The PDK used here is ASAP7 with modified .lib files: the timing, capacitance and power values were changed, while the .lef, .gds and wire RC files are unchanged. All results below are for the modified .lib, and differ from what the original PDK gives.

`src/rtl/gate_mon_pkg.sv`:
```
// Shared definitions for the gate-word sequence monitor.
//
// Purpose: legal gate-word constants, phase bit positions, fault codes,
// monitor state encodings and small helper functions.
//
// Gate word layout, MSB first: {A+, A-, B+, B-, C+, C-}.
package gate_mon_pkg;

  // Phase bit positions in the 6-bit gate word
  localparam int unsigned BIT_A_P = 5;
  localparam int unsigned BIT_A_N = 4;
  localparam int unsigned BIT_B_P = 3;
  localparam int unsigned BIT_B_N = 2;
  localparam int unsigned BIT_C_P = 1;
  localparam int unsigned BIT_C_N = 0;

  // Masks selecting every high-side (+) or low-side (-) device
  localparam logic [5:0] PLUS_MASK  = 6'b101010;
  localparam logic [5:0] MINUS_MASK = 6'b010101;

  // Legal words
  localparam logic [5:0] W_OFF    = 6'b000000;
  localparam logic [5:0] W_FULL_A = 6'b110000;
  localparam logic [5:0] W_FULL_B = 6'b001100;
  localparam logic [5:0] W_FULL_C = 6'b000011;
  localparam logic [5:0] W_OV_0   = 6'b101000;
  localparam logic [5:0] W_OV_1   = 6'b010100;
  localparam logic [5:0] W_OV_2   = 6'b001010;
  localparam logic [5:0] W_OV_3   = 6'b000101;
  localparam logic [5:0] W_OV_4   = 6'b100010;
  localparam logic [5:0] W_OV_5   = 6'b010001;

  // Fault codes
  localparam logic [2:0] FC_NONE    = 3'd0;
  localparam logic [2:0] FC_ILLEGAL = 3'd1;
  localparam logic [2:0] FC_STEP    = 3'd2;
  localparam logic [2:0] FC_SIGN    = 3'd3;
  localparam logic [2:0] FC_DWELL   = 3'd4;
  localparam logic [2:0] FC_OVERLAP = 3'd5;

  // Monitor states
  localparam logic [1:0] ST_RUN   = 2'd0;
  localparam logic [1:0] ST_FAULT = 2'd1;
  localparam logic [1:0] ST_ARM   = 2'd2;

  function automatic logic [2:0] popcount6(input logic [5:0] v);
    logic [2:0] n;
    n = '0;
    for (int i = 0; i < 6; i++) begin
      n = n + 3'(v[i]);
    end
    return n;
  endfunction

endpackage

```
`src/rtl/gate_word_classify.sv`:
```
// Combinational classifier for one gate word.
//
// Ports:
//   word       in   6  word to classify (current gate_in)
//   prev       in   6  previously sampled word (gate_q)
//   is_legal   out  1  word is in the legal set
//   is_off     out  1  word is all-off
//   is_full    out  1  word is a full-phase word (both devices of one leg)
//   is_overlap out  1  word is a two-phase overlap word
//   diff_cnt   out  3  number of devices that differ between word and prev
module gate_word_classify
  import gate_mon_pkg::*;
(
  input  logic [5:0] word,
  input  logic [5:0] prev,
  output logic       is_legal,
  output logic       is_off,
  output logic       is_full,
  output logic       is_overlap,
  output logic [2:0] diff_cnt
);

  logic is_single;

  always_comb begin
    is_off     = (word == W_OFF);
    is_single  = (popcount6(word) == 3'd1);
    is_full    = (word == W_FULL_A) || (word == W_FULL_B) || (word == W_FULL_C);
    is_overlap = (word == W_OV_0) || (word == W_OV_1) || (word == W_OV_2) ||
                 (word == W_OV_3) || (word == W_OV_4) || (word == W_OV_5);
    is_legal   = is_off || is_single || is_full || is_overlap;
    diff_cnt   = popcount6(word ^ prev);
  end

endmodule

```
`src/rtl/gate_seq_monitor.sv`:
```
// Independent checker on the gate word sent from the commutation FSM to the
// gate drivers. Latches the first fault and raises short_out, which forces
// the FSM to all-off.
//
// Optional feature: define SIGN_CHECK_EN to check that, when leaving a
// full-phase word, the retained device matches current_sign.
//
// Ports:
//   clk          in   1      system clock, rising edge
//   rst_n        in   1      asynchronous active-low reset
//   gate_in      in   6      gate word {A+,A-,B+,B-,C+,C-}
//   current_sign in   1      source phase current sign, 1 = positive
//   fault_clr    in   1      one-cycle clear request
//   short_out    out  1      latched fault, drives FSM Short
//   fault_code   out  3      0 none,1 ILLEGAL,2 STEP,3 SIGN,4 DWELL,5 OVERLAP
//   fault_count  out  CNT_W  saturating count of latched faults
//   state_dbg    out  2      current monitor state (RUN/FAULT/ARM)
//
// Interface: no handshake. gate_in is sampled on every rising edge; all
// outputs are registered levels valid one cycle after the sampling edge.
module gate_seq_monitor
  import gate_mon_pkg::*;
#(
  parameter int MIN_DWELL   = 4,
  parameter int MAX_OVERLAP = 64,
  parameter int CNT_W       = 8
) (
  input  logic             clk,
  input  logic             rst_n,
  input  logic [5:0]       gate_in,
  input  logic             current_sign,
  input  logic             fault_clr,
  output logic             short_out,
  output logic [2:0]       fault_code,
  output logic [CNT_W-1:0] fault_count,
  output logic [1:0]       state_dbg
);

  localparam logic [CNT_W-1:0] DWELL_LIM = CNT_W'(MIN_DWELL - 1);
  localparam logic [CNT_W-1:0] OVL_LIM   = CNT_W'(MAX_OVERLAP);
  localparam logic [CNT_W-1:0] CNT_MAX   = '1;

  logic [1:0]       state_q,       state_d;
  logic [5:0]       gate_q,        gate_d;
  logic [CNT_W-1:0] dwell_cnt_q,   dwell_cnt_d;
  logic [CNT_W-1:0] overlap_cnt_q, overlap_cnt_d;
  logic [CNT_W-1:0] arm_cnt_q,     arm_cnt_d;
  logic             short_q,       short_d;
  logic [2:0]       code_q,        code_d;
  logic [CNT_W-1:0] count_q,       count_d;

  logic       is_legal, is_off, is_full, is_overlap;
  logic [2:0] diff_cnt;
  logic       changed, off_edge;
  logic       step_bad, dwell_bad, ovl_bad, sign_bad;
  logic [2:0] fault_sel;

  gate_word_classify u_classify (
    .word       (gate_in),
    .prev       (gate_q),
    .is_legal   (is_legal),
    .is_off     (is_off),
    .is_full    (is_full),
    .is_overlap (is_overlap),
    .diff_cnt   (diff_cnt)
  );

`ifdef SIGN_CHECK_EN
  // Remembers whether the previously sampled word was a full-phase word.
  logic       full_q;
  logic [5:0] kept;

  always_ff @(posedge clk or negedge rst_n) begin
    if (!rst_n) full_q <= 1'b0;
    else        full_q <= is_full;
  end

  // The device still on after leaving a full-phase word must be the
  // high side for positive current and the low side for negative current.
  always_comb begin
    kept     = gate_in & gate_q;
    sign_bad = full_q && changed && (kept != W_OFF) &&
               ((kept & (current_sign ? PLUS_MASK : MINUS_MASK)) == W_OFF);
  end
`else
  logic unused_cfg;
  assign unused_cfg = ^{current_sign, is_full};
  assign sign_bad   = 1'b0;
`endif

  // Violation detection and counter next-state
  always_comb begin
    gate_d   = gate_in;
    changed  = (gate_in != gate_q);
    // Moves into or out of all-off are exempt from STEP and DWELL.
    off_edge = is_off || (gate_q == W_OFF);

    dwell_cnt_d   = '0;
    overlap_cnt_d = '0;
    if (state_q == ST_RUN) begin
      if (!changed) begin
        dwell_cnt_d = (dwell_cnt_q == CNT_MAX) ? dwell_cnt_q : dwell_cnt_q + 1'b1;
      end
      if (is_overlap) begin
        overlap_cnt_d = (overlap_cnt_q == CNT_MAX) ? overlap_cnt_q : overlap_cnt_q + 1'b1;
      end
    end

    step_bad  = changed && !off_edge && (diff_cnt > 3'd1);
    dwell_bad = changed && !off_edge && (dwell_cnt_q < DWELL_LIM);
    ovl_bad   = is_overlap && (overlap_cnt_d >= OVL_LIM);

    if      (!is_legal) fault_sel = FC_ILLEGAL;
    else if (step_bad)  fault_sel = FC_STEP;
    else if (sign_bad)  fault_sel = FC_SIGN;
    else if (dwell_bad) fault_sel = FC_DWELL;
    else if (ovl_bad)   fault_sel = FC_OVERLAP;
    else                fault_sel = FC_NONE;
  end

  // Monitor FSM
  always_comb begin
    state_d   = state_q;
    short_d   = short_q;
    code_d    = code_q;
    count_d   = count_q;
    arm_cnt_d = '0;

    case (state_q)
      ST_RUN: begin
        if (fault_sel != FC_NONE) begin
          state_d = ST_FAULT;
          short_d = 1'b1;
          code_d  = fault_sel;
          count_d = (count_q == CNT_MAX) ? count_q : count_q + 1'b1;
        end
      end
      ST_FAULT: begin
        // The clear cycle itself counts as the first all-off cycle.
        if (fault_clr && is_off) begin
          state_d   = ST_ARM;
          arm_cnt_d = CNT_W'(1);
        end
      end
      ST_ARM: begin
        if (is_off) begin
          if (arm_cnt_q >= DWELL_LIM) begin
            state_d = ST_RUN;
            short_d = 1'b0;
            code_d  = FC_NONE;
          end else begin
            arm_cnt_d = arm_cnt_q + 1'b1;
          end
        end
      end
      default: begin
        // Unreachable encoding: fail safe with the short asserted.
        state_d = ST_FAULT;
        short_d = 1'b1;
      end
    endcase
  end

  always_ff @(posedge clk or negedge rst_n) begin
    if (!rst_n) begin
      state_q       <= ST_RUN;
      gate_q        <= W_OFF;
      dwell_cnt_q   <= '0;
      overlap_cnt_q <= '0;
      arm_cnt_q     <= '0;
      short_q       <= 1'b0;
      code_q        <= FC_NONE;
      count_q       <= '0;
    end else begin
      state_q       <= state_d;
      gate_q        <= gate_d;
      dwell_cnt_q   <= dwell_cnt_d;
      overlap_cnt_q <= overlap_cnt_d;
      arm_cnt_q     <= arm_cnt_d;
      short_q       <= short_d;
      code_q        <= code_d;
      count_q       <= count_d;
    end
  end

  assign short_out   = short_q;
  assign fault_code  = code_q;
  assign fault_count = count_q;
  assign state_dbg   = state_q;

endmodule
```
`config.mk`:
```
export PLATFORM = asap7
export DESIGN_NAME = gate_seq_monitor
export DESIGN_NICKNAME = d
export VERILOG_FILES = /design/src/rtl/gate_mon_pkg.sv /design/src/rtl/gate_word_classify.sv /design/src/rtl/gate_seq_monitor.sv
export SDC_FILE = /design/constraint.sdc
export NUM_CORES = 1
export LEC_CHECK = 0
export ABC_CLOCK_PERIOD_IN_PS = 452
export BUFFER_PORTS_ARGS = -buffer_cell BUFx2_ASAP7_75t_R
export CORE_ASPECT_RATIO = 2
export CORE_UTILIZATION = 52
export CORNER = TC
export CTS_CLUSTER_SIZE = 28
export DETAILED_ROUTE_END_ITERATION = 12
export PLACE_DENSITY = 0.81
export SETUP_SLACK_MARGIN = 40.0
export SKIP_LAST_GASP = 1
export SYNTH_ARGS = -nofsm -noshare
export SYNTH_HDL_FRONTEND = slang
export SYNTH_SLANG_ARGS = --single-unit
export TC_NLDM_LIB_FILES = /design/modified/asap7sc7p5t_AO_RVT_TT_nldm_211120.lib /design/modified/asap7sc7p5t_INVBUF_RVT_TT_nldm_220122.lib /design/modified/asap7sc7p5t_OA_RVT_TT_nldm_211120.lib /design/modified/asap7sc7p5t_SIMPLE_RVT_TT_nldm_211120.lib /design/modified/asap7sc7p5t_SEQ_RVT_TT_nldm_220123.lib
```
`constraint.sdc`:
```
# times in ps, capacitances in fF
create_clock -name clk -period 452 [get_ports clk]
set_input_delay 22.6 -clock clk [delete_from_list [all_inputs] [get_ports clk]]
set_output_delay 22.6 -clock clk [all_outputs]
set_load 2 [all_outputs]
```
`asap7_excerpts/config.mk`:
```
# From asap7/config.mk (excerpt)
# The design's config.mk overrides what is set with ?=.
export DONT_USE_CELLS          = *x1p*_ASAP7* *xp*_ASAP7*
export DONT_USE_CELLS          += SDF* ICG*
export IO_PLACER_H             ?= M4
export IO_PLACER_V             ?= M5
export PLACE_DENSITY ?= 0.60
export MIN_ROUTING_LAYER       ?= M2
export MIN_CLK_ROUTING_LAYER   ?= M4
export MAX_ROUTING_LAYER       ?= M7
```
`asap7_excerpts/tech.lef`:
```
# From asap7/lef/asap7_tech_1x_201209.lef (excerpt)
LAYER M1
  TYPE ROUTING ;
  DIRECTION VERTICAL ;
  PITCH 0.036 ;
  WIDTH 0.018 ;
END M1
LAYER M2
  TYPE ROUTING ;
  DIRECTION HORIZONTAL ;
  WIDTH 0.018 ;
  PITCH 0.045 0.036 ;
END M2
LAYER M3
  TYPE ROUTING ;
  DIRECTION VERTICAL ;
  PITCH 0.036 ;
  WIDTH 0.018 ;
END M3
LAYER M4
  TYPE ROUTING ;
  DIRECTION HORIZONTAL ;
  PITCH 0.048 ;
  WIDTH 0.024 ;
END M4
LAYER M5
  TYPE ROUTING ;
  DIRECTION VERTICAL ;
  PITCH 0.048 ;
  WIDTH 0.024 ;
END M5
LAYER M6
  TYPE ROUTING ;
  DIRECTION HORIZONTAL ;
  PITCH 0.064 ;
  WIDTH 0.032 ;
END M6
LAYER M7
  TYPE ROUTING ;
  DIRECTION VERTICAL ;
  PITCH 0.064 ;
  WIDTH 0.032 ;
  TYPE ROUTING ;
  DIRECTION VERTICAL ;
END M7
# From asap7/lef/asap7sc7p5t_28_R_1x_220121a.lef (excerpt)
SITE asap7sc7p5t
  CLASS CORE ;
  SIZE 0.054 BY 0.270 ;
END asap7sc7p5t
```
`asap7_excerpts/setRC.tcl`:
```
# From asap7/setRC.tcl (excerpt)
# Resistance in kohm and capacitance in fF, per um of wire. Final timing uses extracted values instead.
set_layer_rc -layer M2 -resistance 4.62311E-02 -capacitance 1.84542E-01
set_layer_rc -layer M3 -resistance 3.63251E-02 -capacitance 1.53955E-01
set_layer_rc -layer M4 -resistance 2.03083E-02 -capacitance 1.89434E-01
set_layer_rc -layer M5 -resistance 1.93005E-02 -capacitance 1.71593E-01
set_layer_rc -layer M6 -resistance 1.18619E-02 -capacitance 1.76146E-01
set_layer_rc -layer M7 -resistance 1.25311E-02 -capacitance 1.47030E-01
set_wire_rc -signal -resistance 3.23151E-02 -capacitance 1.73323E-01
set_wire_rc -clock -resistance 5.13971E-02 -capacitance 1.44549E-01
```
`asap7_excerpts/modified/cells.lib`:
```
/* modified .lib (not the original values) */
/* An excerpt, not the whole library; the values are the modified ones that the flow read. Cells:
   for some kinds of gate, the type with the most total area after synthesis of run 1. Some cells of
   the worst setup path after layout of run 1 are included. Some of that path's arcs have their
   delay table, with only the index points near the path's slews and loads. Where several tables fit
   an arc's edges, the slowest sets its delay; tables that set no delay on this path are left out.
   The other tables are samples, cut to their first index points. All files have the units and
   conditions of the first. Everything else is left out. */
/* /design/modified/asap7sc7p5t_AO_RVT_TT_nldm_211120.lib (modified) */
library (asap7sc7p5t_AO_RVT_TT_nldm_211120) {
  delay_model : table_lookup;
  capacitive_load_unit (1,ff);
  leakage_power_unit : "1pW";
  time_unit : "1ps";
  voltage_unit : "1V";
  nom_voltage : 0.7;
  lu_table_template (delay_template_7x7_x1) {
    variable_1 : input_net_transition;
    variable_2 : total_output_net_capacitance;
  }
  cell (AO21x1_ASAP7_75t_R) {
    area : 0.08748;
    leakage_power () {
      value : 83.7198;
    }
    pin (Y) {
      direction : output;
      function : "(A1 * A2) + (B)";
      max_capacitance : 46.08;
    }
    pin (A1) {
      direction : input;
      capacitance : 0.795116;
      rise_capacitance : 0.795116;
      fall_capacitance : 0.782895;
    }
    pin (A2) {
      direction : input;
      capacitance : 0.815129;
      rise_capacitance : 0.815129;
      fall_capacitance : 0.814542;
    }
    pin (B) {
      direction : input;
      capacitance : 0.816154;
      rise_capacitance : 0.807249;
      fall_capacitance : 0.816154;
    }
  }
  cell (AO32x2_ASAP7_75t_R) {
    area : 0.13122;
    pin (Y) {
      direction : output;
      function : "(A1 * A2 * A3) + (B1 * B2)";
      max_capacitance : 92.16;
      timing () {
        related_pin : "B2";
        timing_sense : positive_unate;
        timing_type : combinational;
        when : "(A1 * A2 * !A3 * B1)";
        cell_rise (delay_template_7x7_x1) {
          index_1 ("40, 80");
          index_2 ("1.44, 2.88");
          values ( \
            "44.9258, 50.5019", \
            "53.7809, 59.5468" \
          );
        }
      }
    }
    pin (A1) {
      direction : input;
      capacitance : 0.727011;
      rise_capacitance : 0.720618;
      fall_capacitance : 0.727011;
    }
    pin (A2) {
      direction : input;
      capacitance : 0.595818;
      rise_capacitance : 0.595818;
      fall_capacitance : 0.591182;
    }
    pin (A3) {
      direction : input;
      capacitance : 0.663513;
      rise_capacitance : 0.663513;
      fall_capacitance : 0.658642;
    }
    pin (B1) {
      direction : input;
      capacitance : 0.635584;
      rise_capacitance : 0.635584;
      fall_capacitance : 0.635526;
    }
    pin (B2) {
      direction : input;
      capacitance : 0.573922;
      rise_capacitance : 0.573922;
      fall_capacitance : 0.566599;
    }
  }
  cell (AOI211x1_ASAP7_75t_R) {
    area : 0.17496;
    pin (Y) {
      direction : output;
      function : "(!A1 * !B * !C) + (!A2 * !B * !C)";
      max_capacitance : 46.08;
      timing () {
        related_pin : "A1";
        timing_sense : negative_unate;
        timing_type : combinational;
        cell_fall (delay_template_7x7_x1) {
          index_1 ("20, 40");
          index_2 ("1.44, 2.88, 5.76");
          values ( \
            "27.6578, 38.1669, 58.8254", \
            "33.271, 44.232, 64.9016" \
          );
        }
      }
    }
    pin (A1) {
      direction : input;
      capacitance : 1.17453;
      rise_capacitance : 1.16311;
      fall_capacitance : 1.17453;
    }
    pin (A2) {
      direction : input;
      capacitance : 1.29423;
      rise_capacitance : 1.27166;
      fall_capacitance : 1.29423;
    }
    pin (B) {
      direction : input;
      capacitance : 1.25936;
      rise_capacitance : 1.23976;
      fall_capacitance : 1.25936;
    }
    pin (C) {
      direction : input;
      capacitance : 1.37879;
      rise_capacitance : 1.37879;
      fall_capacitance : 1.37782;
    }
  }
}
/* /design/modified/asap7sc7p5t_INVBUF_RVT_TT_nldm_220122.lib (modified) */
library (asap7sc7p5t_INVBUF_RVT_TT_nldm_211120) {
  lu_table_template (delay_template_7x7_x1) {
    variable_1 : input_net_transition;
    variable_2 : total_output_net_capacitance;
  }
  cell (BUFx6f_ASAP7_75t_R) {
    area : 0.1458;
    leakage_power () {
      value : 270.12;
    }
    pin (Y) {
      direction : output;
      function : "A";
      max_capacitance : 184.32;
      timing () {
        related_pin : "A";
        timing_sense : positive_unate;
        timing_type : combinational;
        cell_rise (delay_template_7x7_x1) {
          index_1 ("5, 10, 20");
          index_2 ("2.88, 5.76, 11.52");
          values ( \
            "22.474, 26.1789, 32.6852", \
            "25.1224, 28.8197, 35.3353", \
            "30.18, 33.8623, 40.3508" \
          );
        }
      }
    }
    pin (A) {
      direction : input;
      capacitance : 1.4675;
      rise_capacitance : 1.46606;
      fall_capacitance : 1.4675;
    }
  }
  cell (INVx1_ASAP7_75t_R) {
    area : 0.04374;
    leakage_power () {
      value : 55.7631;
    }
    pin (Y) {
      direction : output;
      function : "!A";
      max_capacitance : 46.08;
      timing () {
        related_pin : "A";
        timing_sense : negative_unate;
        timing_type : combinational;
        cell_rise (delay_template_7x7_x1) {
          index_1 ("5, 10");
          index_2 ("0.72, 1.44");
          values ( \
            "11.3968, 16.2381", \
            "14.3539, 19.1662" \
          );
        }
      }
    }
    pin (A) {
      direction : input;
      capacitance : 0.613729;
      rise_capacitance : 0.613729;
      fall_capacitance : 0.613451;
    }
  }
}
/* /design/modified/asap7sc7p5t_OA_RVT_TT_nldm_211120.lib (modified) */
library (asap7sc7p5t_OA_RVT_TT_nldm_211120) {
  lu_table_template (delay_template_7x7_x1) {
    variable_1 : input_net_transition;
    variable_2 : total_output_net_capacitance;
  }
  cell (OA211x2_ASAP7_75t_R) {
    area : 0.11664;
    leakage_power () {
      value : 207.564;
    }
    pin (Y) {
      direction : output;
      function : "(A1 * B * C) + (A2 * B * C)";
      max_capacitance : 92.16;
      timing () {
        related_pin : "A1";
        timing_sense : positive_unate;
        timing_type : combinational;
        cell_rise (delay_template_7x7_x1) {
          index_1 ("5, 10, 20");
          index_2 ("1.44, 2.88");
          values ( \
            "30.4776, 35.3279", \
            "32.1099, 36.9664", \
            "35.6956, 40.5345" \
          );
        }
      }
    }
    pin (A1) {
      direction : input;
      capacitance : 0.463687;
      rise_capacitance : 0.458967;
      fall_capacitance : 0.463687;
    }
    pin (A2) {
      direction : input;
      capacitance : 0.491063;
      rise_capacitance : 0.490818;
      fall_capacitance : 0.491063;
    }
    pin (B) {
      direction : input;
      capacitance : 0.374121;
      rise_capacitance : 0.374121;
      fall_capacitance : 0.368172;
    }
    pin (C) {
      direction : input;
      capacitance : 0.384231;
      rise_capacitance : 0.384231;
      fall_capacitance : 0.376063;
    }
  }
}
/* /design/modified/asap7sc7p5t_SIMPLE_RVT_TT_nldm_211120.lib (modified) */
library (asap7sc7p5t_SIMPLE_RVT_TT_nldm_211120) {
  lu_table_template (delay_template_7x7_x1) {
    variable_1 : input_net_transition;
    variable_2 : total_output_net_capacitance;
  }
  power_lut_template (power_template_7x7_x1) {
    variable_1 : input_transition_time;
    variable_2 : total_output_net_capacitance;
  }
  cell (AND2x2_ASAP7_75t_R) {
    area : 0.08748;
    leakage_power () {
      value : 113.837;
    }
    pin (Y) {
      direction : output;
      function : "(A * B)";
      max_capacitance : 92.16;
      internal_power () {
        related_pin : "B";
        rise_power (power_template_7x7_x1) {
          index_1 ("5, 10, 20");
          index_2 ("1.44, 2.88");
          values ( \
            "0.173346, 0.181194", \
            "0.169998, 0.177759", \
            "0.163967, 0.168471" \
          );
        }
      }
    }
    pin (A) {
      direction : input;
      capacitance : 0.594491;
      rise_capacitance : 0.594491;
      fall_capacitance : 0.578227;
    }
    pin (B) {
      direction : input;
      capacitance : 0.647376;
      rise_capacitance : 0.647011;
      fall_capacitance : 0.647376;
    }
  }
  cell (AND4x2_ASAP7_75t_R) {
    area : 0.11664;
    pin (Y) {
      direction : output;
      function : "(A * B * C * D)";
      max_capacitance : 92.16;
      timing () {
        related_pin : "C";
        timing_sense : positive_unate;
        timing_type : combinational;
        cell_rise (delay_template_7x7_x1) {
          index_1 ("40, 80");
          index_2 ("2.88, 5.76");
          values ( \
            "49.7925, 57.9605", \
            "56.1702, 64.6011" \
          );
        }
      }
    }
    pin (A) {
      direction : input;
      capacitance : 0.730745;
      rise_capacitance : 0.729555;
      fall_capacitance : 0.730745;
    }
    pin (B) {
      direction : input;
      capacitance : 0.677921;
      rise_capacitance : 0.677921;
      fall_capacitance : 0.664473;
    }
    pin (C) {
      direction : input;
      capacitance : 0.67488;
      rise_capacitance : 0.67488;
      fall_capacitance : 0.659814;
    }
    pin (D) {
      direction : input;
      capacitance : 0.695954;
      rise_capacitance : 0.695954;
      fall_capacitance : 0.680347;
    }
  }
  cell (MAJx2_ASAP7_75t_R) {
    area : 0.13122;
    leakage_power () {
      value : 251.7;
    }
    pin (Y) {
      direction : output;
      function : "(A * B) + (A * C) + (B * C)";
      max_capacitance : 92.16;
      timing () {
        related_pin : "A";
        timing_sense : positive_unate;
        timing_type : combinational;
        cell_rise (delay_template_7x7_x1) {
          index_1 ("5, 10, 20");
          index_2 ("1.44, 2.88, 5.76");
          values ( \
            "28.7846, 33.8923, 42.5649", \
            "30.744, 35.8416, 44.5137", \
            "35.0406, 40.1182, 48.7893" \
          );
        }
      }
    }
    pin (A) {
      direction : input;
      capacitance : 0.729094;
      rise_capacitance : 0.72865;
      fall_capacitance : 0.729094;
    }
    pin (B) {
      direction : input;
      capacitance : 1.37581;
      rise_capacitance : 1.3649;
      fall_capacitance : 1.37581;
    }
    pin (C) {
      direction : input;
      capacitance : 1.16999;
      rise_capacitance : 1.16999;
      fall_capacitance : 1.16898;
    }
  }
  cell (NAND2x1_ASAP7_75t_R) {
    area : 0.08748;
    leakage_power () {
      value : 70.2513;
    }
    pin (Y) {
      direction : output;
      function : "(!A) + (!B)";
      max_capacitance : 46.08;
    }
    pin (A) {
      direction : input;
      capacitance : 1.11891;
      rise_capacitance : 1.11891;
      fall_capacitance : 1.07799;
    }
    pin (B) {
      direction : input;
      capacitance : 1.11907;
      rise_capacitance : 1.11739;
      fall_capacitance : 1.11907;
    }
  }
  cell (NAND2x2_ASAP7_75t_R) {
    area : 0.1458;
    pin (Y) {
      direction : output;
      function : "(!A) + (!B)";
      max_capacitance : 92.16;
      timing () {
        related_pin : "B";
        timing_sense : negative_unate;
        timing_type : combinational;
        cell_rise (delay_template_7x7_x1) {
          index_1 ("10, 20, 40");
          index_2 ("1.44, 2.88, 5.76");
          values ( \
            "15.9573, 20.6858, 29.7947", \
            "20.8487, 26.2249, 35.3422", \
            "27.8772, 35.1019, 46.6273" \
          );
        }
      }
    }
    pin (A) {
      direction : input;
      capacitance : 2.17192;
      rise_capacitance : 2.17192;
      fall_capacitance : 2.08772;
    }
    pin (B) {
      direction : input;
      capacitance : 2.30466;
      rise_capacitance : 2.3031;
      fall_capacitance : 2.30466;
    }
  }
  cell (NOR2x1_ASAP7_75t_R) {
    area : 0.08748;
    leakage_power () {
      value : 70.574;
    }
    pin (Y) {
      direction : output;
      function : "(!A * !B)";
      max_capacitance : 46.08;
      timing () {
        related_pin : "A";
        timing_sense : negative_unate;
        timing_type : combinational;
        cell_rise (delay_template_7x7_x1) {
          index_1 ("5, 10");
          index_2 ("0.72, 1.44, 2.88");
          values ( \
            "15.2887, 19.9104, 29.0153", \
            "17.7655, 22.4238, 31.576" \
          );
        }
      }
    }
    pin (A) {
      direction : input;
      capacitance : 1.31178;
      rise_capacitance : 1.2625;
      fall_capacitance : 1.31178;
    }
    pin (B) {
      direction : input;
      capacitance : 1.33251;
      rise_capacitance : 1.33251;
      fall_capacitance : 1.32927;
    }
  }
  cell (OR3x1_ASAP7_75t_R) {
    area : 0.08748;
    leakage_power () {
      value : 82.9807;
    }
    pin (Y) {
      direction : output;
      function : "(A) + (B) + (C)";
      max_capacitance : 46.08;
    }
    pin (A) {
      direction : input;
      capacitance : 0.739386;
      rise_capacitance : 0.739386;
      fall_capacitance : 0.736765;
    }
    pin (B) {
      direction : input;
      capacitance : 0.691328;
      rise_capacitance : 0.677179;
      fall_capacitance : 0.691328;
    }
    pin (C) {
      direction : input;
      capacitance : 0.691685;
      rise_capacitance : 0.676216;
      fall_capacitance : 0.691685;
    }
  }
  cell (OR3x2_ASAP7_75t_R) {
    area : 0.10206;
    pin (Y) {
      direction : output;
      function : "(A) + (B) + (C)";
      max_capacitance : 92.16;
      timing () {
        related_pin : "B";
        timing_sense : positive_unate;
        timing_type : combinational;
        cell_fall (delay_template_7x7_x1) {
          index_1 ("5, 10, 20, 40");
          index_2 ("5.76, 11.52");
          values ( \
            "51.3263, 63.8755", \
            "52.6543, 65.2463", \
            "55.377, 67.9858", \
            "60.8931, 73.4396" \
          );
        }
      }
    }
    pin (A) {
      direction : input;
      capacitance : 0.739325;
      rise_capacitance : 0.739325;
      fall_capacitance : 0.738396;
    }
    pin (B) {
      direction : input;
      capacitance : 0.68889;
      rise_capacitance : 0.674676;
      fall_capacitance : 0.68889;
    }
    pin (C) {
      direction : input;
      capacitance : 0.725588;
      rise_capacitance : 0.711119;
      fall_capacitance : 0.725588;
    }
  }
  cell (TIEHIx1_ASAP7_75t_R) {
    area : 0.04374;
    leakage_power () {
      value : 0.710235;
    }
    pin (H) {
      direction : output;
      function : "1";
    }
  }
  cell (XOR2x1_ASAP7_75t_R) {
    area : 0.17496;
    pin (Y) {
      direction : output;
      function : "(A * !B) + (!A * B)";
      max_capacitance : 46.08;
      timing () {
        related_pin : "B";
        timing_sense : positive_unate;
        timing_type : combinational;
        when : "!A";
        cell_rise (delay_template_7x7_x1) {
          index_1 ("20, 40, 80");
          index_2 ("2.88, 5.76");
          values ( \
            "42.6641, 57.9746", \
            "48.4199, 63.93", \
            "56.6239, 71.9956" \
          );
        }
      }
    }
    pin (A) {
      direction : input;
      capacitance : 1.53419;
      rise_capacitance : 1.53419;
      fall_capacitance : 1.51781;
    }
    pin (B) {
      direction : input;
      capacitance : 1.53781;
      rise_capacitance : 1.53781;
      fall_capacitance : 1.49561;
    }
  }
  cell (XOR2x2_ASAP7_75t_R) {
    area : 0.16038;
    leakage_power () {
      value : 191.436;
    }
    pin (Y) {
      direction : output;
      function : "(A * !B) + (!A * B)";
      max_capacitance : 92.16;
      internal_power () {
        related_pin : "B";
        when : "!A";
        rise_power (power_template_7x7_x1) {
          index_1 ("5, 10");
          index_2 ("1.44, 2.88");
          values ( \
            "0.122797, 0.126637", \
            "0.121059, 0.125111" \
          );
        }
      }
    }
    pin (A) {
      direction : input;
      capacitance : 0.930045;
      rise_capacitance : 0.847538;
      fall_capacitance : 0.930045;
    }
    pin (B) {
      direction : input;
      capacitance : 0.981751;
      rise_capacitance : 0.981751;
      fall_capacitance : 0.97398;
    }
  }
}
/* /design/modified/asap7sc7p5t_SEQ_RVT_TT_nldm_220123.lib (modified) */
library (asap7sc7p5t_SEQ_RVT_TT_nldm_220123) {
  lu_table_template (delay_template_7x7) {
    variable_1 : input_net_transition;
    variable_2 : total_output_net_capacitance;
  }
  power_lut_template (passive_power_template_7x1) {
    variable_1 : input_transition_time;
  }
  cell (DFFASRHQNx1_ASAP7_75t_R) {
    area : 0.37908;
    leakage_power () {
      value : 340.495;
    }
    pin (QN) {
      direction : output;
      function : "IQN";
      max_capacitance : 46.08;
      timing () {
        related_pin : "CLK";
        timing_sense : non_unate;
        timing_type : rising_edge;
        cell_rise (delay_template_7x7) {
          index_1 ("10, 20, 40");
          index_2 ("2.88, 5.76");
          values ( \
            "110.105, 133.383", \
            "115.655, 138.925", \
            "124.852, 148.129" \
          );
        }
      }
    }
    pin (CLK) {
      direction : input;
      capacitance : 0.536963;
      rise_capacitance : 0.536963;
      fall_capacitance : 0.534871;
      internal_power () {
        when : "(!D * !RESETN * !SETN * !QN)";
        rise_power (passive_power_template_7x1) {
          index_1 ("5, 10");
          values ( \
            "0.149528, 0.1479" \
          );
        }
      }
    }
    pin (D) {
      direction : input;
      capacitance : 0.651548;
      rise_capacitance : 0.651548;
      fall_capacitance : 0.648156;
    }
    pin (RESETN) {
      direction : input;
      capacitance : 0.858156;
      rise_capacitance : 0.858156;
      fall_capacitance : 0.855296;
    }
    pin (SETN) {
      direction : input;
      capacitance : 1.25216;
      rise_capacitance : 1.2496;
      fall_capacitance : 1.25216;
    }
    ff (IQN,IQNN) {
      clear : "!SETN";
      clocked_on : "CLK";
      next_state : "!D";
      preset : "!RESETN";
    }
  }
}
```
# results with the modified .lib
* Word-level counts from Yosys, hierarchy flattened
Index checks and enable logic that the tools add are counted.
Word-level totals: word-level logic and storage cells 103, input bits 10, register bits after elaboration 44, output and inout port bits 14
Cells by class: mux-type cells 27, equal/unequal tests 21, reduce and logical (&&, ||, !) cells 26, $lt $le $gt $ge 4, $add $sub $neg 14, bitwise logic cells 3
Operators with widths (count):
- 8-bit two-way mux | 8
- 8-bit by 1-bit adder with 8-bit output (second input constant) | 4
- 3-bit by 1-bit adder with 3-bit output | 8
- 8-bit equality test (second input constant) | 3
- 3-bit two-way mux | 7
- 6-bit equality test (second input constant) | 3
- 8-bit one-hot mux with 2 select lines | 1
- 6-bit by 4-bit equality test with 1-bit output (second input constant) | 2
- 6-bit by 5-bit equality test with 1-bit output (second input constant) | 2
- 6-bit logical NOT | 2
- 4-bit AND reduction | 3
- 1-bit logical OR | 11
- 8-bit by 2-bit greater-or-equal comparator with 1-bit output (second input constant) | 1
- 8-bit by 7-bit greater-or-equal comparator with 1-bit output (second input constant) | 1
- 8-bit by 2-bit less-than comparator with 1-bit output (second input constant) | 1
- 2-bit two-way mux | 4
- 6-bit by 2-bit equality test with 1-bit output (second input constant) | 1
- 6-bit by 3-bit equality test with 1-bit output (second input constant) | 1
- 2-bit != test (second input constant) | 3
- 6-bit != test | 1
- 2-bit one-hot mux with 3 select lines | 1
- 3-bit one-hot mux with 2 select lines | 1
- 6-bit XOR | 1
- 1-bit logical AND | 5
- other kinds (15) | 20

* Logic depth before layout (Yosys ltp)
Gate-level depths: netlist of run 1.
word-level depth 17, depth in mapped cells 9, mapped depth without buffers 7

* Hierarchy
From an unflattened synthesis of run 1, not the netlist that was laid out.
Unflattened totals: cells, all modules 238, area total of the unflattened synthesis 33.957 µm²
By module, submodules not included:
- gate_seq_monitor | instances 1, cells each 189, seq. area each 14.405 µm², area each 28.810 µm²
- gate_word_classify | instances 1, cells each 49, seq. area each 0.000 µm², area each 5.147 µm²

* Worst setup path after synthesis of run 1
OpenSTA, ideal clock, no wires.
path type flip-flop to flip-flop, from register overlap_cnt_q[0], to register count_q[3] (netlist: fault_count[3]), period minus slack after synthesis 499.9 ps, slack -47.9 ps, setup time 38.9 ps, buffers on the path 2, stages on the path, launching flop included 10, data required time 413.1 ps, arrival time 461.0 ps, cell sequence DFFASRHQNx1 > OR2x2 > OR5x1 > BUFx3 > NAND3x2 > AO21x1 > OA21x2 > BUFx6f > AND4x1 > XNOR2x1
On the way: longest elaborated chain between the ends 12, elaborated cells between the ends (all ways) 13, those cells by class 1 x add/sub; 1 x order compare; 1 x eq/ne; 7 x mux; 3 x reduce/logical
Ends and longest elaborated chain:
- from (decl) | RTL line gate_seq_monitor.sv:46 | logic [CNT_W-1:0] overlap_cnt_q, overlap_cnt_d;
- from (signal assigned) | RTL line gate_seq_monitor.sv:178 | overlap_cnt_q <= overlap_cnt_d;
- 8-bit by 1-bit adder with 8-bit output / 8-bit equality test (equally long branches) | RTL line gate_seq_monitor.sv:105 | overlap_cnt_d = (overlap_cnt_q == CNT_MAX) ? overlap_cnt_q : overlap_cnt_q + 1'b1;
- 8-bit two-way mux (*) | RTL line gate_seq_monitor.sv:105
- 8-bit two-way mux (*) | RTL line gate_seq_monitor.sv:104 | if (is_overlap) begin
- 8-bit two-way mux (*) | RTL line gate_seq_monitor.sv:100 | if (state_q == ST_RUN) begin
- 8-bit by 7-bit greater-or-equal comparator with 1-bit output (*) | RTL line gate_seq_monitor.sv:111 | ovl_bad = is_overlap && (overlap_cnt_d >= OVL_LIM);
- 1-bit logical AND (*) | RTL line gate_seq_monitor.sv:111
- 3-bit two-way mux (*) | RTL line gate_seq_monitor.sv:117 | else if (ovl_bad) fault_sel = FC_OVERLAP;
- 3-bit two-way mux (*) | RTL line gate_seq_monitor.sv:116 | else if (dwell_bad) fault_sel = FC_DWELL;
- 3-bit two-way mux (*) | RTL line gate_seq_monitor.sv:114 | else if (step_bad) fault_sel = FC_STEP;
- 3-bit two-way mux (*) | RTL line gate_seq_monitor.sv:113 | if (!is_legal) fault_sel = FC_ILLEGAL;
- 3-bit nonzero test (*) | RTL line gate_seq_monitor.sv:131 | if (fault_sel != FC_NONE) begin
- 3-bit AND reduction (no source line) (*)
- to (signal assigned) | RTL line gate_seq_monitor.sv:182 | count_q <= count_d;
- to (decl) | RTL line gate_seq_monitor.sv:50 | logic [CNT_W-1:0] count_q, count_d;
Every way passes the cells marked *; elsewhere a longest branch is shown, timed or not. A chain may end at the register's enable or synchronous reset.

* Worst setup path in the final report of run 1
from register gate_q[0], to register code_q[0] (netlist: fault_code[0])
On the way: longest elaborated chain between the ends 13, elaborated cells between the ends (all ways) 22, those cells by class 5 x add/sub; 1 x order compare; 2 x eq/ne; 5 x mux; 1 x bitwise; 8 x reduce/logical
Ends and longest elaborated chain:
- from (decl) | RTL line gate_seq_monitor.sv:44 | logic [5:0] gate_q, gate_d;
- from (signal assigned) | RTL line gate_seq_monitor.sv:176 | gate_q <= gate_d;
- 6-bit XOR | RTL line gate_word_classify.sv:32 | diff_cnt = popcount6(word ^ prev);
- 1-bit by 1-bit adder with 2-bit output | RTL line gate_mon_pkg.sv:50 | n = n + 3'(v[i]);
- 3-bit by 1-bit adder with 3-bit output (4 in series) | RTL line gate_mon_pkg.sv:50
- 3-bit by 1-bit > comparator with 1-bit output | RTL line gate_seq_monitor.sv:109 | step_bad = changed && !off_edge && (diff_cnt > 3'd1);
- 1-bit logical AND | RTL line gate_seq_monitor.sv:109
- 3-bit two-way mux (*) | RTL line gate_seq_monitor.sv:114
- 3-bit two-way mux (*) | RTL line gate_seq_monitor.sv:113
- 3-bit nonzero test | RTL line gate_seq_monitor.sv:131
- 2-bit by 1-bit != test with 1-bit output (no source line)
- 4-bit AND reduction (no source line)
- to (signal assigned) | RTL line gate_seq_monitor.sv:181 | code_q <= code_d;
- to (decl) | RTL line gate_seq_monitor.sv:49 | logic [2:0] code_q, code_d;
Every way passes the cells marked *; elsewhere a longest branch is shown, timed or not. The select of a mux whose other input is x is not followed.

* The excerpt's cells in the synthesized netlist of run 1
Instances and area:
- DFFASRHQNx1 | count 38, total area 14.405 µm²
- XOR2x2 | count 9, total area 1.443 µm²
- AND2x2 | count 14, total area 1.225 µm²
- INVx1 | count 22, total area 0.962 µm²
- AO21x1 | count 10, total area 0.875 µm²
- NAND2x1 | count 10, total area 0.875 µm²
- NOR2x1 | count 9, total area 0.787 µm²
- OR3x1 | count 9, total area 0.787 µm²
- BUFx6f | count 5, total area 0.729 µm²
- OA211x2 | count 6, total area 0.700 µm²
- XOR2x1 | count 3, total area 0.525 µm²
- AND4x2 | count 3, total area 0.350 µm²
- AOI211x1 | count 2, total area 0.350 µm²
- MAJx2 | count 2, total area 0.262 µm²
- NAND2x2 | count 1, total area 0.146 µm²
- AO32x2 | count 1, total area 0.131 µm²
- OR3x2 | count 1, total area 0.102 µm²
- TIEHIx1 | count 1, total area 0.044 µm²
- other types (21) | count 65, total area 7.480 µm²
- all cells | count 211, total area 32.178 µm²

* Cell delays on the worst setup path of the routed design of run 1
Loads are pin plus wire capacitance. Wire resistance can move a delay away from a plain table lookup.
Start of the path: path type flip-flop to flip-flop, launch clock arrival 92.0 ps
Arcs:
- DFFASRHQNx1 | arc CLK to QN, transitions rise to rise, wire delay to the input 0.0 ps, input transition 36.5 ps, load 2.95 fF, arc delay 123.6 ps
- XOR2x1 | arc B to Y, transitions rise to rise, wire delay to the input 0.5 ps, input transition 66.6 ps, load 3.60 fF, arc delay 57.5 ps
- AND4x2 | arc C to Y, transitions rise to rise, wire delay to the input 0.4 ps, input transition 63.0 ps, load 3.33 fF, arc delay 54.6 ps
- AOI211x1 | arc A1 to Y, transitions rise to fall, wire delay to the input 0.4 ps, input transition 28.2 ps, load 1.73 fF, arc delay 32.1 ps
- AO21x1 | arc B to Y, transitions fall to fall, wire delay to the input 0.1 ps, input transition 43.1 ps, load 1.41 fF, arc delay 40.5 ps
- OR3x2 | arc B to Y, transitions fall to fall, wire delay to the input 0.1 ps, input transition 19.1 ps, load 6.14 fF, arc delay 55.7 ps
- NAND2x2 | arc B to Y, transitions fall to rise, wire delay to the input 0.8 ps, input transition 35.9 ps, load 2.39 fF, arc delay 30.9 ps
- AO32x2 | arc B2 to Y, transitions rise to rise, wire delay to the input 0.2 ps, input transition 44.8 ps, load 0.72 fF, arc delay 43.2 ps
At the end point: arrival time 532.6 ps, data required time 518.4 ps, slack -14.2 ps

# results with the modified .lib
==> impl_metrics.env, run 1 <==
export IMPL_synth_seq_cells=38
export IMPL_fin_ws_ps=-14.2
export IMPL_clkSlewWorstSetupHoldPaths_ps=37
export IMPL_maxCapViolations=0
export IMPL_yosys_area_share_simple_pct=22.9
export IMPL_grt_start_max_net_pins=23
export IMPL_n_antenna_cell=0
export IMPL_slew_viol_final=0
export IMPL_power_frac_seq_pct=29.2
export IMPL_rsz0062_at_grt="true"
export IMPL_cp_arrival_ps=533
export IMPL_worst_pin_slew_ps=165
export IMPL_worstSkewPairLatency_ps=92
export IMPL_cp_required_ps=518
export IMPL_max_vdd_ir_drop_mv=2.91
export IMPL_ios=24
export IMPL_place_area_um2=38.5
export IMPL_grt_pass1_wl_um=982
export IMPL_period_minus_slack_ps=466
export IMPL_start_util_pct=54.1
export IMPL_routed_via_density=5.61
export IMPL_die_y_um=13.1
export IMPL_drc=0
export IMPL_synthTopCellsByArea="DFFASRHQNx1, XOR2x2, AND2x2"
export IMPL_crit_path_cell_trace="XOR2x1, AND4x2, AOI211x1, AO21x1, OR3x2, NAND2x2, AO32x2"
export IMPL_cts_buffers=5
export IMPL_drive_above_1_share_pct=43.0
export IMPL_synth_top_area_share_pct=44.8
export IMPL_cp_start_kind="flop"
export IMPL_multi_input_area_um2=15.8
export IMPL_stdcell_area_um2=42.3
export IMPL_synth_commonest_cells="DFFASRHQNx1, INVx1, AND2x2"
export IMPL_clock_sinks=38
export IMPL_synth_warnings=1
export IMPL_grt_use_total_pct=7.56
export IMPL_wl_um=578
export IMPL_outcome="finished with violations"
export IMPL_cts_root_buf="BUFx4"
export IMPL_yosys_area_share_adder_pct=0.816
export IMPL_hp_class="input pin to async pin"
export IMPL_hold_slack_ps=4.36
export IMPL_cts_tree="built"
export IMPL_endpoint_kind="flop"
export IMPL_synthToLayoutAreaGrowth_pct=31.4
export IMPL_synthXorXnorAreaFrac_pct=9.88
export IMPL_clockPowerShare_pct=45.4
export IMPL_firstDrtPassIters=3
export IMPL_finClkSkew_ps=5.36
export IMPL_vias=2259
export IMPL_hold_violations=0
export IMPL_synth_largest_area_cell="DFFASRHQNx1"
export IMPL_async_flop_share_pct=100
export IMPL_setup_viol=9
export IMPL_layout_nets=332
export IMPL_synth_compound_area_share_pct=14.9
export IMPL_period_share_pct=103
export IMPL_seq_area_um2=14.4
export IMPL_violations="negative setup slack"
export IMPL_combPwrFrac_pct=25.4
export IMPL_fill_cells=301
export IMPL_worst_path_max_fanout=5
export IMPL_synth_cell_types=39
export IMPL_die_x_um=7.56
export IMPL_switching_power_mw=0.0605
export IMPL_fmax_mhz=2150
export IMPL_row_count=40
export IMPL_drt_iter0_drc=44
export IMPL_fin_util_pct=71.1
export IMPL_slowest_delay_ps=124
export IMPL_dieArea_um2=99.2
export IMPL_p_leak_nw=31.1
export IMPL_syn_avg_cell_area_um2=0.153
export IMPL_cts_max_level=2
export IMPL_cts_buffer_depth=2
export IMPL_path_buf_inv=0
export IMPL_synth_comb_area_leader="simple AND/OR/NAND/NOR gates"
export IMPL_postRouteAntennaNets=0
export IMPL_synthCells=211
export IMPL_synth_main_ff_cell="DFFASRHQNx1"
export IMPL_grt_pass1_vias=2247
export IMPL_p_int_mw=0.0847
export IMPL_port_buffers=22
export IMPL_hpwlAfterDp_um=418
export IMPL_seq_area_frac_synth_pct=44.8
export IMPL_critical_path_top_delay_family="simple AND/OR/NAND/NOR gates"
export IMPL_slew_headroom_pct=48.4
export IMPL_synth_most_common_cell="DFFASRHQNx1"
export IMPL_overflow=0
export IMPL_gp_congestion=0.482
export IMPL_core_area_um2=59.5
export IMPL_wl_per_cell_um=1.43
export IMPL_total_power_mw=0.145
export IMPL_powerDensity_mw_per_mm2=3430
export IMPL_swShare_pct=41.7
export IMPL_slowest_stage="DFFASRHQNx1"
export IMPL_critPathKind="flop to flop"
export IMPL_syn_area_um2=32.2
power groups by stage:
stage,combinational (mW),sequential (mW),clock [mW]
2_1_floorplan,0.0261,0.0431,0
3_3_place_gp,0.0333,0.0437,0
3_5_place_dp,0.0335,0.0438,0
4_1_cts,0.0364,0.0424,0.0667
5_1_grt,0.0390,0.0426,0.0695
6_report,0.0369,0.0424,0.0659
routing by layer:
metal  vias to the layer above  global-route usage (%)  routed length (um)
M7                           -                       0                   0
M6                           0                       0                   0
M5                           0                    2.90                  20
M4                          16                    2.15                  34
M3                          91                    18.3                 356
M2                        1266                    12.7                 166
M1                         886                       -                   -
path summary, 6_finish.rpt:
kind	slack, ps	from	depth (start not counted)	endpoint
max	-14	gate_q[0]	7	fault_code[0]
min	4	rst_n	4	state_dbg[1]
max reg2reg	-14	gate_q[0]	7	fault_code[0]
min reg2reg	103	fault_count[5]	1	fault_count[5]
max in group asynchronous	379	rst_n	4	arm_cnt_q[0]
min in group clk	7	gate_in[5]	3	gate_q[5]
state kept, by name, summed over array words and instances (netlist names):
signal,cells
fault_count,8
gate_q,6
dwell_cnt_q,8
overlap_cnt_q,8
state_dbg,2
short_out,1
fault_code,3
arm_cnt_q,2
repair_timing:
item                                    in CTS  in global routing
endpoints found under the setup margin      19                 20
resized for setup                            1                  1
pin swaps                                   11                 12
hold buffers                                18                  1
endpoints found under the hold margin       31                  1
setup buffers                               10                  6
cell usage in the layout, fill, tap and decap left out, types with 7 or more instances in the layout:
master,count
BUFx2,41
NOR2x1,7
DFFASRHQNx1,38
XOR2x2,9
INVx1,23
TIEHIx1,38
AO21x1,10
AND3x1,12
OR3x1,9
BUFx3,35
AND2x2,14
NAND2x1,9
cell families after synthesis:
family                   count (synthesis)
XOR/XNOR                                19
other                                    1
adder cells (fa/ha/maj)                  2
AO/OA/AOI/OAI                           42
buffers and inverters                   33
flip-flops                              38
AND/OR/NAND/NOR                         76
cell type report:
class | count | share of cell area (%)
multi-input combinational | 139 | 37.3
timing repair buffer | 78 | 15.0
tie | 38 | 3.93
sequential | 38 | 34.1
tap | 80 | 5.52
inverter | 22 | 2.28
clock buffer | 6 | 1.62
clock inverter | 2 | 0.276
metrics by stage:
step	setup TNS [ps]	setup slack [ps]	std cells
floorplan	-183	-30.8	248
global route	-187	-24.5	403
detailed placement	-37.7	-9.22	360
global placement	-10.6	-4.91	360
finish	-57.3	-14.2	403
CTS	-25.1	-5.95	396
worst min-delay path: stages:
cell	delay [ps]
BUFx2	20
BUFx2	26
BUFx2	34
BUFx3	59
(Power assumes the default switching activity.)
==> inputs of run 2 (changes only) <==
--- a/config.mk
+++ b/config.mk
@@ -10,11 +10,12 @@
 export CORE_ASPECT_RATIO = 2
 export CORE_UTILIZATION = 52
 export CORNER = TC
-export CTS_CLUSTER_SIZE = 28
 export DETAILED_ROUTE_END_ITERATION = 12
+export GPL_TIMING_DRIVEN = 0
 export PLACE_DENSITY = 0.81
 export SETUP_SLACK_MARGIN = 40.0
 export SKIP_LAST_GASP = 1
+export SLEW_MARGIN = 0
 export SYNTH_ARGS = -nofsm -noshare
 export SYNTH_HDL_FRONTEND = slang
 export SYNTH_SLANG_ARGS = --single-unit
# results with the modified .lib
==> run 2 against run 1 <==
Effect of this change: the flow still finishes with violations (negative setup slack); final area is 1.0% higher; first-iteration DRC count rose by 77%; final cell count unchanged; clock-buffer cell count stayed put; combinational power up 5%; worst setup slack got worse by 17 ps; die area unchanged; critical endpoint is now fault_count[3].
==> impl_metrics.env, run 2 (synthesis gave the netlist of run 1 again) <==
export IMPL_outcome="finished with violations"
export IMPL_violations="negative setup slack"
export IMPL_use_m3_pct=16.4
export IMPL_endpoint_kind="flop"
export IMPL_placed_cells=350
export IMPL_timing_rr_end="fault_count[3]"
export IMPL_maxCapViolations=0
export IMPL_routed_via_density=5.39
export IMPL_row_count=40
export IMPL_slowest_stage="DFFASRHQNx1"
export IMPL_layout_nets=332
export IMPL_fin_ws_ps=-31.0
export IMPL_final_cell_mix="BUFx2, DFFASRHQNx1, TIEHIx1, INVx1, BUFx3"
export IMPL_fmax_mhz=2070
export IMPL_core_area_um2=59.5
export IMPL_grt_pass1_vias=2180
export IMPL_worstSkewPairLatency_ps=92
export IMPL_slew_viol_final=0
export IMPL_gr_max_usage_layer="M3"
export IMPL_n_antenna_cell=0
export IMPL_slowest_delay_ps=115
export IMPL_fin_cells=403
export IMPL_dieArea_um2=99.2
export IMPL_hpwlAfterDp_um=371
export IMPL_powerDensity_mw_per_mm2=3430
export IMPL_place_area_um2=37.9
export IMPL_m4_usage_pct=2.43
export IMPL_min_to="arm_cnt_q[0]"
export IMPL_seq_area_um2=14.4
export IMPL_layout_commonest_cell="BUFx2"
export IMPL_wl_um=536
export IMPL_drive_above_1_share_pct=43.0
export IMPL_wl_m3_um=322
export IMPL_cts_max_level=2
export IMPL_fill_cells=304
export IMPL_path_buf_inv=2
export IMPL_critical_path_top_delay_family="simple AND/OR/NAND/NOR gates"
export IMPL_hold_violations=0
export IMPL_p_leak_nw=31.2
export IMPL_hp_class="input pin to flop"
export IMPL_ios=24
export IMPL_cts_tree="built"
export IMPL_grt_use_m2_pct=12.2
export IMPL_wl_per_cell_um=1.33
export IMPL_max_vdd_ir_drop_mv=3.67
export IMPL_cts_buffer_depth=2
export IMPL_period_share_pct=107
export IMPL_wl_m2_um=166
export IMPL_cts_buffers=5
export IMPL_finClkSkew_ps=5.83
export IMPL_worst_path_max_fanout=8
export IMPL_wl_m4_um=30
export IMPL_hold_start="fault_clr"
export IMPL_cts_root_buf="BUFx4"
export IMPL_die_x_um=7.56
export IMPL_cp_start_kind="flop"
export IMPL_grt_start_max_net_pins=39
export IMPL_critPathKind="flop to flop"
export IMPL_rsz0062_at_grt="true"
export IMPL_reg2reg_setup_slack_ps=-31
export IMPL_ff2ff_path_depth=9
export IMPL_firstDrtPassIters=4
export IMPL_clock_sinks=38
export IMPL_fin_util_pct=71.8
export IMPL_synthToLayoutAreaGrowth_pct=32.7
export IMPL_die_y_um=13.1
export IMPL_postRouteAntennaNets=0
export IMPL_crit_path_cell_trace="OR2x2, OR5x1, BUFx6f, NAND3x2, AO21x1, OA21x2, BUFx6f, AND4x1, XNOR2x1"
export IMPL_worst_pin_slew_ps=128
export IMPL_r2r_start="overlap_cnt_q[0]"
export IMPL_drc=0
export IMPL_cp_arrival_ps=549
export IMPL_period_minus_slack_ps=483
export IMPL_dp_slack_ps=-47.8
export IMPL_drt_iter0_drc=78
export IMPL_start_util_pct=54.1
export IMPL_port_buffers=22
export IMPL_setup_viol=15
export IMPL_crit_top_cell="BUFx6f"
export IMPL_crit_cells=9
export IMPL_cp_required_ps=518
export IMPL_clkSlewWorstSetupHoldPaths_ps=37
export IMPL_vias=2173
export IMPL_grt_pass1_wl_um=930
export IMPL_slew_headroom_pct=60.0
export IMPL_gp_congestion=0.479
export IMPL_multi_input_area_um2=15.8
export IMPL_stdcell_area_um2=42.7
export IMPL_grt_use_total_pct=7.02
export IMPL_min_delay_path_depth=4
export IMPL_overflow=0
## run 2: power by group
part	internal [mW]	total, mW	switching, mW
clock	0.0294	0.0658	0.0364
sequential	0.0400	0.0418	0.00177
combinational	0.0165	0.0389	0.0224
## run 2: final cells by class
type	instances	share of cell area [%]
inverter	22	2.29
tap	80	5.46
timing repair buffer	67	12.8
clock buffer	6	1.61
clock inverter	2	0.273
tie	38	3.89
multi-input combinational	139	37.0
sequential	38	33.7
buffer	11	2.97
## run 2: what timing repair did
item                                   CTS  global route
endpoints found under the hold margin   47             0
pin swaps                                9             5
hold buffers                            22             0
setup endpoints to repair               24            23
setup buffers                           18             5
## run 2: metrics by stage
stage               hold slack, ps  TNS, ps  power (mW)
global route                  2.25     -440       0.153
global placement              35.6     -418      0.0780
finish                        4.10     -238       0.147
floorplan                    -12.3     -183      0.0692
detailed placement            35.9     -443      0.0784
CTS                           1.70     -211       0.147
## run 2: worst min-delay path: stages
cell and delay, ps:
BUFx2 23, BUFx2 33, AO32x1 32, AND2x2 20
## run 2: worst max-delay path by stage
stage	from	endpoint	slack, ps
2_1_floorplan	overlap_cnt_q[0]	fault_count[3]	-31
3_3_place_gp	overlap_cnt_q[0]	fault_count[3]	-46
3_5_place_dp	overlap_cnt_q[0]	fault_count[3]	-48
4_1_cts	overlap_cnt_q[1]	fault_count[3]	-31
5_1_grt	overlap_cnt_q[0]	fault_count[3]	-44
6_report	overlap_cnt_q[0]	fault_count[3]	-31
## run 2: routing by layer
layer / part of all wire (%) / vias up
M7: 0 / -
M3: 60 / 65
M1: - / 883
M6: 0 / 0
M5: 3.2 / 0
M4: 5.6 / 17
M2: 31 / 1208
==> inputs of run 3 (changes only) <==
--- a/config.mk
+++ b/config.mk
@@ -5,6 +5,7 @@
 export SDC_FILE = /design/constraint.sdc
 export NUM_CORES = 1
 export LEC_CHECK = 0
+export ABC_AREA = 1
 export ABC_CLOCK_PERIOD_IN_PS = 452
 export BUFFER_PORTS_ARGS = -buffer_cell BUFx2_ASAP7_75t_R
 export CORE_ASPECT_RATIO = 2
# results with the modified .lib
==> run 3 against run 2 <==
Effect of this change: the run still ends with negative setup slack unresolved; worst setup slack gained 9.2 ps; fmax grew 1.9%; global-route usage grew 0.42 points; critical path depth grew 1; largest power group is now combinational logic.
==> impl_metrics.env, run 3 <==
export IMPL_outcome="finished with violations"
export IMPL_violations="negative setup slack"
export IMPL_grt_start_max_net_pins=39
export IMPL_vias=2429
export IMPL_synth_cell_types=28
export IMPL_ios=24
export IMPL_synth_commonest_cells="DFFASRHQNx1, INVx1, AND2x2"
export IMPL_die_x_um=7.70
export IMPL_wl_m4_um=30
export IMPL_cp_start_kind="flop"
export IMPL_clkSlewWorstSetupHoldPaths_ps=38
export IMPL_die_y_um=13.4
export IMPL_synth_top_area_share_pct=42.7
export IMPL_dieArea_um2=103
export IMPL_grt_pass1_wl_um=994
export IMPL_finClkSkew_ps=5.60
export IMPL_synth_largest_area_cell="DFFASRHQNx1"
export IMPL_seq_area_frac_synth_pct=42.7
export IMPL_period_minus_slack_ps=474
export IMPL_gp_congestion=0.511
export IMPL_synthXorXnorAreaFrac_pct=7.17
export IMPL_max_vdd_ir_drop_mv=7.06
export IMPL_layout_commonest_cell="BUFx2"
export IMPL_row_count=41
export IMPL_slew_headroom_pct=66.7
export IMPL_postRouteAntennaNets=0
export IMPL_hp_class="input pin to flop"
export IMPL_rsz0062_at_grt="true"
export IMPL_critPathKind="flop to flop"
export IMPL_path_buf_inv=1
export IMPL_yosys_area_share_adder_pct=0
export IMPL_swShare_pct=49.6
export IMPL_overflow=0
export IMPL_dp_slack_ps=-60.8
export IMPL_wl_m2_um=170
export IMPL_final_cell_mix="BUFx2, DFFASRHQNx1, TIEHIx1, INVx1, AND2x2"
export IMPL_synth_seq_cells=38
export IMPL_multi_input_area_um2=17.6
export IMPL_cp_arrival_ps=545
export IMPL_synth_warnings=1
export IMPL_wl_m3_um=367
export IMPL_synth_comb_area_leader="simple AND/OR/NAND/NOR gates"
export IMPL_yosys_area_share_simple_pct=24.4
export IMPL_crit_cells=10
export IMPL_cp_required_ps=523
export IMPL_p_int_mw=0.151
export IMPL_routed_via_density=5.45
export IMPL_hold_slack_ps=8.13
export IMPL_endpoint_kind="flop"
export IMPL_worstSkewPairLatency_ps=93
export IMPL_start_util_pct=54.3
export IMPL_firstDrtPassIters=4
export IMPL_slew_viol_final=0
export IMPL_synthCells=246
export IMPL_port_buffers=22
export IMPL_crit_path_cell_trace="XOR2x2, AND3x4, AND2x2, OAI21x1, OAI21x1, BUFx3, AND3x2, AOI21x1, NAND2x1, AND2x2"
export IMPL_drt_iter0_drc=26
export IMPL_switching_power_mw=0.148
export IMPL_min_delay_path_depth=5
export IMPL_worst_path_max_fanout=3
export IMPL_powerDensity_mw_per_mm2=6660
export IMPL_core_area_um2=62.2
export IMPL_ff2ff_path_depth=10
export IMPL_fill_cells=351
export IMPL_combPwrFrac_pct=55.9
export IMPL_wl_um=590
export IMPL_cts_root_buf="BUFx4"
export IMPL_hold_violations=0
export IMPL_cts_buffers=5
export IMPL_grt_use_total_pct=7.44
export IMPL_drc=0
export IMPL_setup_viol=13
export IMPL_maxCapViolations=0
export IMPL_slowest_delay_ps=119
export IMPL_cts_tree="built"
export IMPL_hpwlAfterDp_um=426
export IMPL_wl_per_cell_um=1.32
export IMPL_syn_area_um2=33.7
export IMPL_p_leak_nw=31.2
export IMPL_cts_max_level=2
export IMPL_clock_sinks=38
export IMPL_synthToLayoutAreaGrowth_pct=33.3
export IMPL_fmax_mhz=2110
export IMPL_cts_buffer_depth=2
export IMPL_seq_area_um2=14.4
export IMPL_drive_above_1_share_pct=43.1
export IMPL_slowest_stage="DFFASRHQNx1"
export IMPL_clockPowerShare_pct=23.0
export IMPL_power_frac_seq_pct=21.2
export IMPL_synth_compound_area_share_pct=19.5
export IMPL_grt_pass1_vias=2460
export IMPL_period_share_pct=105
export IMPL_worst_pin_slew_ps=107
export IMPL_syn_avg_cell_area_um2=0.137
export IMPL_n_antenna_cell=0
export IMPL_async_flop_share_pct=100
export IMPL_layout_nets=373
export IMPL_synth_main_ff_cell="DFFASRHQNx1"
export IMPL_fin_ws_ps=-21.8
export IMPL_critical_path_top_delay_family="simple AND/OR/NAND/NOR gates"
export IMPL_synthTopCellsByArea="DFFASRHQNx1, OAI21x1, AND2x2"
run 3: cell count changes after synthesis, sizes merged, moves of 6 or more:
cell   change
OAI21     +23
INV       +17
AND2      +17
AND4       -6
BUF        -7
NOR2       +7
run 3: final timing paths:
kind,slack [ps],endpoint,start
min,8,state_dbg[0],fault_clr
max in group asynchronous,381,state_dbg[1],rst_n
min in group asynchronous,24,overlap_cnt_q[3],rst_n
min reg2reg,89,short_out,short_out
max,-22,state_dbg[1],gate_q[0]
max reg2reg,-22,state_dbg[1],gate_q[0]
run 3: logic make-up (layout without fill, tap and decap cells):
kind of cell | count (synthesis) | count (layout)
xor gates and xnor gates | 15 | 15
other | 1 | 38
AOI/OAI and AO/OA | 60 | 60
and+or+nand+nor | 89 | 89
buffers and inverters | 43 | 124
DFF | 38 | 38
run 3: metrics by stage:
| stage | util (%) | std cells | power (mW) | TNS, ps | area, um2 |
|---|---|---|---|---|---|
| 4_1_cts | 71.1 | 439 | 0.301 | -313 | 44.2 |
| 6_report | 72.3 | 446 | 0.299 | -145 | 45.0 |
| 3_3_place_gp | 63.5 | 387 | 0.212 | -471 | 39.5 |
| 2_1_floorplan | - | 283 | 0.182 | -158 | 35.5 |
| 3_5_place_dp | 63.5 | 387 | 0.214 | -494 | 39.5 |
| 5_1_grt | 72.3 | 446 | 0.314 | -387 | 45.0 |
run 3: worst min-delay path, cell delays in order:
cell and delay [ps]:
BUFx2 20, BUFx2 26, BUFx2 27, AND2x2 25, OAI21x1 13
run 3: layout make-up:
cell class	instances	area share [%]
Tap cell	82	5.32
Sequential cell	38	32.0
Clock buffer	6	1.52
Tie cell	38	3.70
Timing Repair Buffer	73	13.1
Multi-Input combinational cell	164	39.1
Buffer	4	0.681
Inverter	39	4.15
Clock inverter	2	0.389
run 3: what timing repair did:
item	in CTS	in global routing
pin swaps	18	3
endpoints found under the setup margin	21	24
endpoints found under the hold margin	47	0
setup buffers	20	7
hold buffers	24	0
run 3: power by group through the flow:
stage          Clock (mW)  Sequential, mW  Combinational (mW)
3_3_place_gp            0          0.0702               0.142
3_5_place_dp            0          0.0707               0.144
5_1_grt            0.0739          0.0645               0.176
4_1_cts            0.0706          0.0636               0.167
6_report           0.0687          0.0634               0.167
2_1_floorplan           0          0.0685               0.113
run 3: routing by layer:
metal  global-route usage (%)  up-vias  share of wire (%)
M5                       3.08        0                3.4
M7                          0        -                  0
M3                       18.4       73                 62
M1                          -      983                  -
M2                       12.0     1353                 29
M4                       1.90       20                5.1
M6                          0        0                  0
